### src/rtl/addsub_pkg.sv
// Shared constants for the byte-serial add/sub unit:
// FSM state encoding and the default operand size.
package addsub_pkg;

  localparam int NBYTES_DEF = 4;

  localparam logic [1:0] ST_IDLE = 2'd0;
  localparam logic [1:0] ST_RUN  = 2'd1;
  localparam logic [1:0] ST_DONE = 2'd2;

  // Byte-index width; never narrower than one bit.
  function automatic int idx_width(input int nb);
    return (nb > 1) ? $clog2(nb) : 1;
  endfunction

endpackage

### src/rtl/fadder8bit.sv
// 8-bit ripple-carry adder built from a chain
// of one-bit full adders.
module fadder8bit (
  input  logic [7:0] a,
  input  logic [7:0] b,
  input  logic       cin,
  output logic [7:0] sum,
  output logic       cout
);

  // Ripple the carry through eight full-adder cells.
  always_comb begin
    logic carry;
    carry = cin;
    sum   = '0;
    for (int i = 0; i < 8; i++) begin
      sum[i] = a[i] ^ b[i] ^ carry;
      carry  = (a[i] & b[i]) | (carry & (a[i] ^ b[i]));
    end
    cout = carry;
  end

endmodule

### src/rtl/addsub32_seq.sv
// Byte-serial W-bit adder/subtractor: one 8-bit slice
// and a carry flop, LSB first, done pulse at the end.
module addsub32_seq
  import addsub_pkg::*;
#(
  parameter int NBYTES = NBYTES_DEF
) (
  input  logic                  clk,
  input  logic                  rst,
  input  logic                  start,
  input  logic                  sub,
  input  logic [8*NBYTES-1:0]   a,
  input  logic [8*NBYTES-1:0]   b,
  output logic                  ready,
  output logic                  done,
  output logic [8*NBYTES-1:0]   s,
  output logic                  c,
  output logic                  ovf
);

  localparam int W  = 8 * NBYTES;
  localparam int KW = idx_width(NBYTES);
  localparam logic [KW-1:0] K_LAST = KW'(NBYTES - 1);

  logic [1:0]    state;
  logic [KW-1:0] k;
  logic          cy;
  logic [W-1:0]  a_lat;
  logic [W-1:0]  b_lat;
  logic          sub_lat;

  logic [W-1:0]  b_eff;
  logic [7:0]    a_byte;
  logic [7:0]    b_byte;
  logic [7:0]    sum;
  logic          cout;

  assign ready = (state == ST_IDLE);
  assign done  = (state == ST_DONE);
  assign b_eff = sub_lat ? ~b_lat : b_lat;

  // Select the operand bytes addressed by k.
  always_comb begin
    a_byte = '0;
    b_byte = '0;
    for (int i = 0; i < NBYTES; i++) begin
      if (k == KW'(i)) begin
        a_byte = a_lat[i*8 +: 8];
        b_byte = b_eff[i*8 +: 8];
      end
    end
  end

  fadder8bit u_slice (
    .a    (a_byte),
    .b    (b_byte),
    .cin  (cy),
    .sum  (sum),
    .cout (cout)
  );

  // FSM, operand latches, byte-wise result write.
  always_ff @(posedge clk) begin
    if (rst) begin
      state   <= ST_IDLE;
      k       <= '0;
      cy      <= 1'b0;
      s       <= '0;
      c       <= 1'b0;
      ovf     <= 1'b0;
      a_lat   <= '0;
      b_lat   <= '0;
      sub_lat <= 1'b0;
    end else begin
      case (state)
        ST_IDLE: begin
          if (start) begin
            a_lat   <= a;
            b_lat   <= b;
            sub_lat <= sub;
            k       <= '0;
            cy      <= sub;
            state   <= ST_RUN;
          end
        end
        ST_RUN: begin
          for (int i = 0; i < NBYTES; i++) begin
            if (k == KW'(i)) s[i*8 +: 8] <= sum;
          end
          cy <= cout;
          if (k == K_LAST) begin
            k     <= '0;
            c     <= cout;
            ovf   <= (a_lat[W-1] == b_eff[W-1]) &&
                     (sum[7] != a_lat[W-1]);
            state <= ST_DONE;
          end else begin
            k <= k + 1'b1;
          end
        end
        ST_DONE: state <= ST_IDLE;
        default: state <= ST_IDLE;
      endcase
    end
  end

endmodule
### config.mk
export PLATFORM = asap7
export DESIGN_NAME = addsub32_seq
export DESIGN_NICKNAME = d
export VERILOG_FILES = /design/src/rtl/addsub_pkg.sv /design/src/rtl/fadder8bit.sv /design/src/rtl/addsub32_seq.sv
export SDC_FILE = /design/constraint.sdc
export NUM_CORES = 1
export LEC_CHECK = 0
export ABC_AREA = 1
export BUFFER_PORTS_ARGS = -buffer_cell BUFx2_ASAP7_75t_R
export CAP_MARGIN = 20
export CORE_MARGIN = 1
export CORE_UTILIZATION = 35
export CORNER = BC
export CTS_CLUSTER_DIAMETER = 15
export CTS_CLUSTER_SIZE = 40
export DETAILED_ROUTE_END_ITERATION = 10
export REMOVE_ABC_BUFFERS = 1
export SLEW_MARGIN = 10
export SYNTH_ARGS = -nofsm -noshare
export SYNTH_HDL_FRONTEND = slang
export SYNTH_SLANG_ARGS = --single-unit
### constraint.sdc
# times in ps, capacitances in fF
create_clock -name clk -period 930 [get_ports clk]
set_input_delay 93 -clock clk [delete_from_list [all_inputs] [get_ports clk]]
set_output_delay 93 -clock clk [all_outputs]
set_load 1 [all_outputs]
==> results of run 1 <==
-- worst max-delay path, stage by stage, from the launching register on --
cell and delay, ps:
DFFHQNx1 85, NOR2x1 73, AOI21x1 19, NAND2x1 13, FAx1 19, INVx1 12, FAx1 16, INVx1 12
FAx1 17, INVx1 12, FAx1 17, INVx1 12, FAx1 17, INVx1 13, FAx1 17, INVx1 13
FAx1 17, INVx1 13, FAx1 29, INVx1 28, NOR2x1 16, AOI21x1 11, AOI21x1 12
-- worst paths after layout --
| kind | end | slack, ps | depth (start not counted) | start |
|---|---|---|---|---|
| min | s[26] | 37 | 1 | s[26] |
| min reg2reg | s[26] | 37 | 1 | s[26] |
| max | ovf | 424 | 22 | k[1] |
| max reg2reg | ovf | 424 | 22 | k[1] |
-- state kept, by name (all words and copies together), names as in the netlist --
signal   count
a_lat       32
b_lat       32
c            1
cy           1
k            2
ovf          1
s           32
state        2
sub_lat      1
-- layout by cell type (no fill, tap or decap), types with 5 or more instances in the layout --
cell,synthesis,final
AOI22x1,8,8
FAx1,8,8
AOI21x1,103,103
BUFx4,2,9
DFFHQNx1,104,104
XOR2x2,5,5
NOR2x1,39,39
OAI21x1,73,73
AND2x2,22,22
NAND2x2,6,6
NOR2x2,11,11
INVx1,132,131
BUFx2,31,103
AO21x1,27,27
XNOR2x2,6,6
OA21x2,13,13
NAND2x1,89,89
-- cells in the mapped netlist (8+ instances only) --
master	instances	area [µm²]
NOR2x1	39	3.41
FAx1	8	1.63
AOI21x1	103	12.0
OA21x2	13	1.33
NAND2x1	89	7.79
AOI22x1	8	1.17
AO21x1	27	2.36
OAI21x1	73	8.51
DFFHQNx1	104	30.3
BUFx2	31	2.26
NOR2x2	11	1.60
AND2x2	22	1.92
INVx1	132	5.77
-- layout make-up --
class	count	share of cell area (%)
clock buffers	10	1.07
multi-input cells	422	47.8
inverters	137	6.57
clock inverters	6	1.06
flip-flops and latches	104	31.4
well taps	114	3.45
repair buffers	107	8.63
-- per-stage QoR --
step | utilization, % | instance area, µm² | power [mW] | hold slack (ps) | worst slack (ps)
2_1_floorplan | - | 82.6 | 0.305 | 35.2 | 315
3_3_place_gp | 38.9 | 93.8 | 0.313 | 36.3 | 427
3_5_place_dp | 38.9 | 93.8 | 0.313 | 36.5 | 418
4_1_cts | 39.8 | 95.8 | 0.403 | 37.3 | 421
5_1_grt | 40.0 | 96.5 | 0.415 | 38.0 | 398
6_report | 40.0 | 96.5 | 0.401 | 36.8 | 424
-- per-layer routing --
metal	vias to the layer above	track usage [%]	routed length (µm)
M2	2836	16.2	741
M6	0	0	0
M5	0	1.83	48
M3	195	11.2	707
M7	-	0	0
M4	47	2.10	100
M1	2318	-	-
-- kinds of logic after synthesis --
group / synth area share (%)
buffers and inverters: 11.7
adder cells (fa/ha/maj): 1.89
AO/OA/AOI/OAI: 30.0
XOR/XNOR: 2.04
AND/OR/NAND/NOR: 19.2
flip-flops: 35.1
-- power groups by stage --
stage                     Clock, mW  Sequential (mW)  Combinational, mW
final                        0.0943            0.189              0.117
after global routing          0.101            0.190              0.124
after CTS                    0.0963            0.189              0.118
after detailed placement          0            0.196              0.117
after global placement            0            0.196              0.117
after floorplan                   0            0.197              0.108
==> metrics.txt, run 1 <==
# TYPE chip_impl_metric gauge
chip_impl_metric{name="totalWireLength",unit="µm"} 1600
chip_impl_metric{name="grt_pass1_vias",unit=""} 5181
chip_impl_metric{name="tns",unit="ps"} 0
chip_impl_metric{name="yosys_warning_total",unit=""} 1
chip_impl_metric{name="floorplan.core_area",unit="µm²"} 241
chip_impl_metric{name="post_synth_inst_count",unit=""} 706
chip_impl_metric{name="antenna_violating_nets_left",unit=""} 0
chip_impl_metric{name="die_h",unit="µm"} 17.7
chip_impl_metric{name="cts_sinks",unit=""} 104
chip_impl_metric{name="fin_crit",unit="ps"} 506
chip_impl_metric{name="num-nets-final",unit=""} 857
chip_impl_metric{name="relSlewSlack",unit="%"} 43.3
chip_impl_info{name="rsz_0062_raised_after_global_routing",value="false"} 1
chip_impl_metric{name="initial_utilization",unit="%"} 35.9
chip_impl_metric{name="place_hpwl",unit="µm"} 1210
chip_impl_metric{name="clkPwrFrac",unit="%"} 23.6
chip_impl_metric{name="post-cts-setup-buffers",unit=""} 0
chip_impl_metric{name="routabilityCongestion",unit=""} 0.533
chip_impl_metric{name="clkLatencyLatePin",unit="ps"} 51
chip_impl_metric{name="synth.ff_latch_count",unit=""} 104
chip_impl_metric{name="route.detailed.wl_per_inst",unit="µm"} 1.78
chip_impl_info{name="hold_path.class",value="reg -> reg"} 1
chip_impl_metric{name="seqPwrFrac",unit="%"} 47.2
chip_impl_metric{name="postCtsResizedCells",unit=""} 0
chip_impl_metric{name="final.fill_count",unit=""} 1294
chip_impl_metric{name="drcViolationCount",unit=""} 0
chip_impl_metric{name="power.share.combinational",unit="%"} 29.2
chip_impl_metric{name="hold_viol",unit=""} 0
chip_impl_metric{name="wire_length_of_the_first_global_routing_pass",unit="µm"} 2610
chip_impl_metric{name="synth-seq-area-share",unit="%"} 35.1
chip_impl_metric{name="synth_area_per_cell",unit="µm²"} 0.122
chip_impl_info{name="endpoint_kind",value="register"} 1
chip_impl_metric{name="timing.critical_path.arrival",unit="ps"} 547
chip_impl_metric{name="routed_via_density",unit=""} 6.00
chip_impl_metric{name="deepest_clock_path_buffer_count",unit=""} 2
chip_impl_metric{name="row_count",unit=""} 57
chip_impl_info{name="result_of_the_run",value="finished, final reports clean"} 1
chip_impl_metric{name="area_occupied_by_registers",unit="µm²"} 30.3
chip_impl_metric{name="final-max-slew-violation-count",unit=""} 0
chip_impl_info{name="root_buffer",value="BUFx4"} 1
chip_impl_metric{name="ys_types",unit=""} 29
chip_impl_metric{name="overflow",unit=""} 0
chip_impl_metric{name="areaGrowthSynthToFinish",unit="%"} 11.6
chip_impl_metric{name="insertedDiodeCount",unit=""} 0
chip_impl_metric{name="switching_share",unit="%"} 35.8
chip_impl_metric{name="die_area",unit="µm²"} 314
chip_impl_metric{name="switchingPower",unit="mW"} 0.143
chip_impl_metric{name="dpl.cell_count",unit=""} 882
chip_impl_info{name="startpoint_type",value="register"} 1
chip_impl_metric{name="port_buffers",unit=""} 103
chip_impl_metric{name="numCtsBuffers",unit=""} 9
chip_impl_metric{name="leakage_power_summed_over_all_cells",unit="nW"} 55.9
chip_impl_info{name="tritoncts",value="built"} 1
chip_impl_metric{name="worstPathMaxFanout",unit=""} 13
chip_impl_metric{name="internal_power",unit="mW"} 0.257
chip_impl_metric{name="multi_input_logic_area",unit="µm²"} 46.1
chip_impl_metric{name="largest_net_degree_at_the_start_of_global_routing",unit=""} 105
chip_impl_info{name="worst-setup-path-type",value="reg -> reg"} 1
chip_impl_metric{name="max_clock_freq",unit="MHz"} 1980
chip_impl_metric{name="cts.reportedPaths.clkPinSlew",unit="ps"} 24
chip_impl_metric{name="final.period_utilization",unit="%"} 54.4
chip_impl_metric{name="maxCapViolations",unit=""} 0
chip_impl_info{name="synthFlopType",value="DFFHQNx1"} 1
chip_impl_metric{name="io_pins",unit=""} 104
chip_impl_metric{name="via_count",unit=""} 5396
chip_impl_metric{name="power_per_cell_area",unit="mW/mm²"} 4150
chip_impl_metric{name="number_of_setup_violations_in_the_final_report",unit=""} 0
chip_impl_metric{name="worst-endpoint-required",unit="ps"} 971
chip_impl_metric{name="async_reset_ff_share",unit="%"} 0
chip_impl_metric{name="number_of_buffers_added_to_fix_hold_violations_after_cts",unit=""} 0
chip_impl_metric{name="vdd_drop_max",unit="mV"} 1.34
chip_impl_metric{name="mappedNetlistArea",unit="µm²"} 86.4
chip_impl_metric{name="clock_skew",unit="ps"} 4.44
chip_impl_metric{name="cts_htree_levels",unit=""} 3
chip_impl_metric{name="die_w",unit="µm"} 17.7
chip_impl_metric{name="worstMarginPinSlew",unit="ps"} 182
chip_impl_metric{name="post_layout_cell_count",unit=""} 900
chip_impl_metric{name="first_iter_violations",unit=""} 68
chip_impl_metric{name="final_layout_size_suffix_gt1_share",unit="%"} 25.3
chip_impl_metric{name="gr-usage-all-layers",unit="%"} 6.37
chip_impl_metric{name="dr.pass1.iters",unit=""} 4
(Power assumes the default switching activity.)
==> inputs of run 2 (changes only) <==
- clock period: 930 -> 518 ps (I/O delays scaled with it)
==> run 2 against run 1 <==
  * Non-clock buffer count up 7
  * Sequential share of layout area decreased by 0.48 points
  * Final cell count rose by 0.78%
  * Register-to-register slack worse by 370 ps
  * Wire length grew 0.44%
  * Clock power up 140%
  * Critical path type unchanged
  * Critical endpoint unchanged
  * Largest power group unchanged
==> metrics.txt, run 2 (synthesis gave the netlist of run 1 again) <==
# TYPE chip_impl_metric gauge
chip_impl_metric{name="num-nets-final",unit=""} 864
chip_impl_info{name="cp-startpoint",value="k[1]"} 1
chip_impl_metric{name="gr-usage-all-layers",unit="%"} 6.42
chip_impl_metric{name="totalWireLength",unit="µm"} 1610
chip_impl_metric{name="grt_pass1_vias",unit=""} 5207
chip_impl_metric{name="clkLatencyLatePin",unit="ps"} 52
chip_impl_info{name="endpoint_kind",value="register"} 1
chip_impl_metric{name="routabilityCongestion",unit=""} 0.536
chip_impl_info{name="tritoncts",value="built"} 1
chip_impl_metric{name="routed_via_density",unit=""} 6.01
chip_impl_metric{name="fin_crit",unit="ps"} 468
chip_impl_metric{name="leakage_power_summed_over_all_cells",unit="nW"} 57.5
chip_impl_metric{name="hold_viol",unit=""} 0
chip_impl_metric{name="worstPathBufferInverterCount",unit=""} 8
chip_impl_info{name="mostFrequentLayoutCells",value="INVx1, DFFHQNx1, AOI21x1, BUFx2, NAND2x1"} 1
chip_impl_metric{name="initial_utilization",unit="%"} 35.9
chip_impl_metric{name="overflow",unit=""} 0
chip_impl_metric{name="deepest_clock_path_buffer_count",unit=""} 2
chip_impl_metric{name="holdPathStages",unit=""} 3
chip_impl_metric{name="postCtsResizedCells",unit=""} 0
chip_impl_metric{name="io_pins",unit=""} 104
chip_impl_info{name="cell_at_the_slowest_stage_of_the_critical_path",value="DFFHQNx1"} 1
chip_impl_metric{name="timing.critical_path.arrival",unit="ps"} 510
chip_impl_metric{name="first_iter_violations",unit=""} 52
chip_impl_metric{name="slowest_stage_delay_cp",unit="ps"} 70
chip_impl_metric{name="tns",unit="ps"} 0
chip_impl_metric{name="cts_sinks",unit=""} 104
chip_impl_info{name="cp_delay_by_family_top",value="adder cells"} 1
chip_impl_metric{name="worstPathMaxFanout",unit=""} 9
chip_impl_metric{name="number_of_setup_violations_in_the_final_report",unit=""} 0
chip_impl_metric{name="floorplan.core_area",unit="µm²"} 241
chip_impl_metric{name="final_layout_size_suffix_gt1_share",unit="%"} 26.0
chip_impl_metric{name="areaGrowthSynthToFinish",unit="%"} 13.3
chip_impl_metric{name="cts.reportedPaths.clkPinSlew",unit="ps"} 25
chip_impl_metric{name="relSlewSlack",unit="%"} 31.6
chip_impl_metric{name="numCtsBuffers",unit=""} 9
chip_impl_metric{name="via_count",unit=""} 5449
chip_impl_metric{name="rrSetupSlack",unit="ps"} 50
chip_impl_metric{name="hold_ws",unit="ps"} 9.36
chip_impl_info{name="crit-reg2reg-capture",value="ovf"} 1
chip_impl_metric{name="route.detailed.wl_per_inst",unit="µm"} 1.77
chip_impl_metric{name="number_of_buffers_added_to_fix_hold_violations_after_cts",unit=""} 0
chip_impl_metric{name="maxCapViolations",unit=""} 0
chip_impl_metric{name="dr.pass1.iters",unit=""} 3
chip_impl_metric{name="vdd_drop_max",unit="mV"} 2.88
chip_impl_metric{name="largest_net_degree_at_the_start_of_global_routing",unit=""} 105
chip_impl_info{name="worst-setup-path-type",value="reg -> reg"} 1
chip_impl_metric{name="worst-endpoint-required",unit="ps"} 560
chip_impl_metric{name="clock_skew",unit="ps"} 4.25
chip_impl_metric{name="power_per_cell_area",unit="mW/mm²"} 7940
chip_impl_metric{name="r2r.worst_path.cells",unit=""} 23
chip_impl_info{name="crit-reg2reg-launch",value="k[1]"} 1
chip_impl_metric{name="die_h",unit="µm"} 17.7
chip_impl_metric{name="final.period_utilization",unit="%"} 90.3
chip_impl_metric{name="die_w",unit="µm"} 17.7
chip_impl_info{name="biggestRegsByFlops",value="a_lat: 32 flops, b_lat: 32 flops, s: 32 flops"} 1
chip_impl_info{name="root_buffer",value="BUFx4"} 1
chip_impl_metric{name="wire_length_of_the_first_global_routing_pass",unit="µm"} 2610
chip_impl_metric{name="place_hpwl",unit="µm"} 1220
chip_impl_info{name="startpoint_type",value="register"} 1
chip_impl_info{name="result_of_the_run",value="finished, final reports clean"} 1
chip_impl_metric{name="port_buffers",unit=""} 103
chip_impl_info{name="cp_cell_sequence",value="NAND2x2 > AOI21x1 > AOI21x1 > NAND2x1 > FAx1 > INVx1 > FAx1 > INVx1 > FAx1 > INVx1 > FAx1 > INVx1 > FAx1 > INVx1 > FAx1 > INVx1 > FAx1 > INVx1 > FAx1 > INVx1 > NOR2x1 > AOI21x1 > AOI21x1"} 1
chip_impl_info{name="mostFrequentLayoutCell",value="INVx1"} 1
chip_impl_metric{name="drcViolationCount",unit=""} 0
chip_impl_metric{name="row_count",unit=""} 57
chip_impl_info{name="rsz_0062_raised_after_global_routing",value="false"} 1
chip_impl_metric{name="max_clock_freq",unit="MHz"} 2140
chip_impl_info{name="hold_path.class",value="in -> reg"} 1
chip_impl_metric{name="worstMarginPinSlew",unit="ps"} 219
chip_impl_metric{name="final.fill_count",unit=""} 1305
chip_impl_metric{name="timing.critical_path.depth",unit=""} 23
chip_impl_metric{name="die_area",unit="µm²"} 314
chip_impl_info{name="worstSetupEndpoint",value="ovf"} 1
chip_impl_metric{name="insertedDiodeCount",unit=""} 0
chip_impl_metric{name="cts_htree_levels",unit=""} 3
chip_impl_metric{name="post-cts-setup-buffers",unit=""} 0
chip_impl_metric{name="final-max-slew-violation-count",unit=""} 0
chip_impl_metric{name="antenna_violating_nets_left",unit=""} 0
run 2: cell count changes in the layout (fill, tap and decap cells not counted), sizes merged:
| cell | previous run | this run |
|---|---|---|
| BUF | 117 | 126 |
| INV | 141 | 139 |
run 2: cell type report:
type	instances	area, µm²	share of cell area (%)
inverter	137	6.34	6.48
clock buffer	12	2.03	2.07
sequential	104	30.3	31.0
multi-input combinational	422	46.1	47.1
tap	114	3.32	3.39
timing repair buffer	114	9.00	9.18
clock inverter	4	0.846	0.863
run 2: worst min path at each step:
stage / end / startpoint
5_1_grt: b_lat[22] / b[22]
4_1_cts: a_lat[29] / a[29]
3_5_place_dp: c / c
3_3_place_gp: c / c
6_report: a_lat[29] / a[29]
2_1_floorplan: c / c
run 2: per-stage QoR:
stage	instance area [µm²]	instances	setup WS (ps)	total power [mW]	util (%)
floorplan	82.6	663	-96.7	0.547	-
global placement	94.4	889	49.7	0.562	39.2
detailed placement	94.4	889	43.5	0.562	39.2
CTS	97.3	905	46.4	0.780	40.4
global route	97.9	907	26.9	0.803	40.6
finish	97.9	907	50.1	0.778	40.6
run 2: metal layers:
metal	vias to the layer above	wire (µm)	track usage, %
M1	2331	-	-
M2	2876	756	16.1
M3	190	710	11.5
M4	52	88	2.07
M5	0	50	1.91
M6	0	0	0
M7	-	0	0
run 2: report_power, final:
group	switching, mW	internal, mW	leakage (nW)
sequential	0.0137	0.326	16.9
combinational	0.131	0.0802	38.4
clock	0.113	0.113	2.17
run 2: worst min-delay path, delay by kind of cell:
kind	cells	cell delay, ps
buffers and inverters	2	16
AOI/OAI and AO/OA	1	7
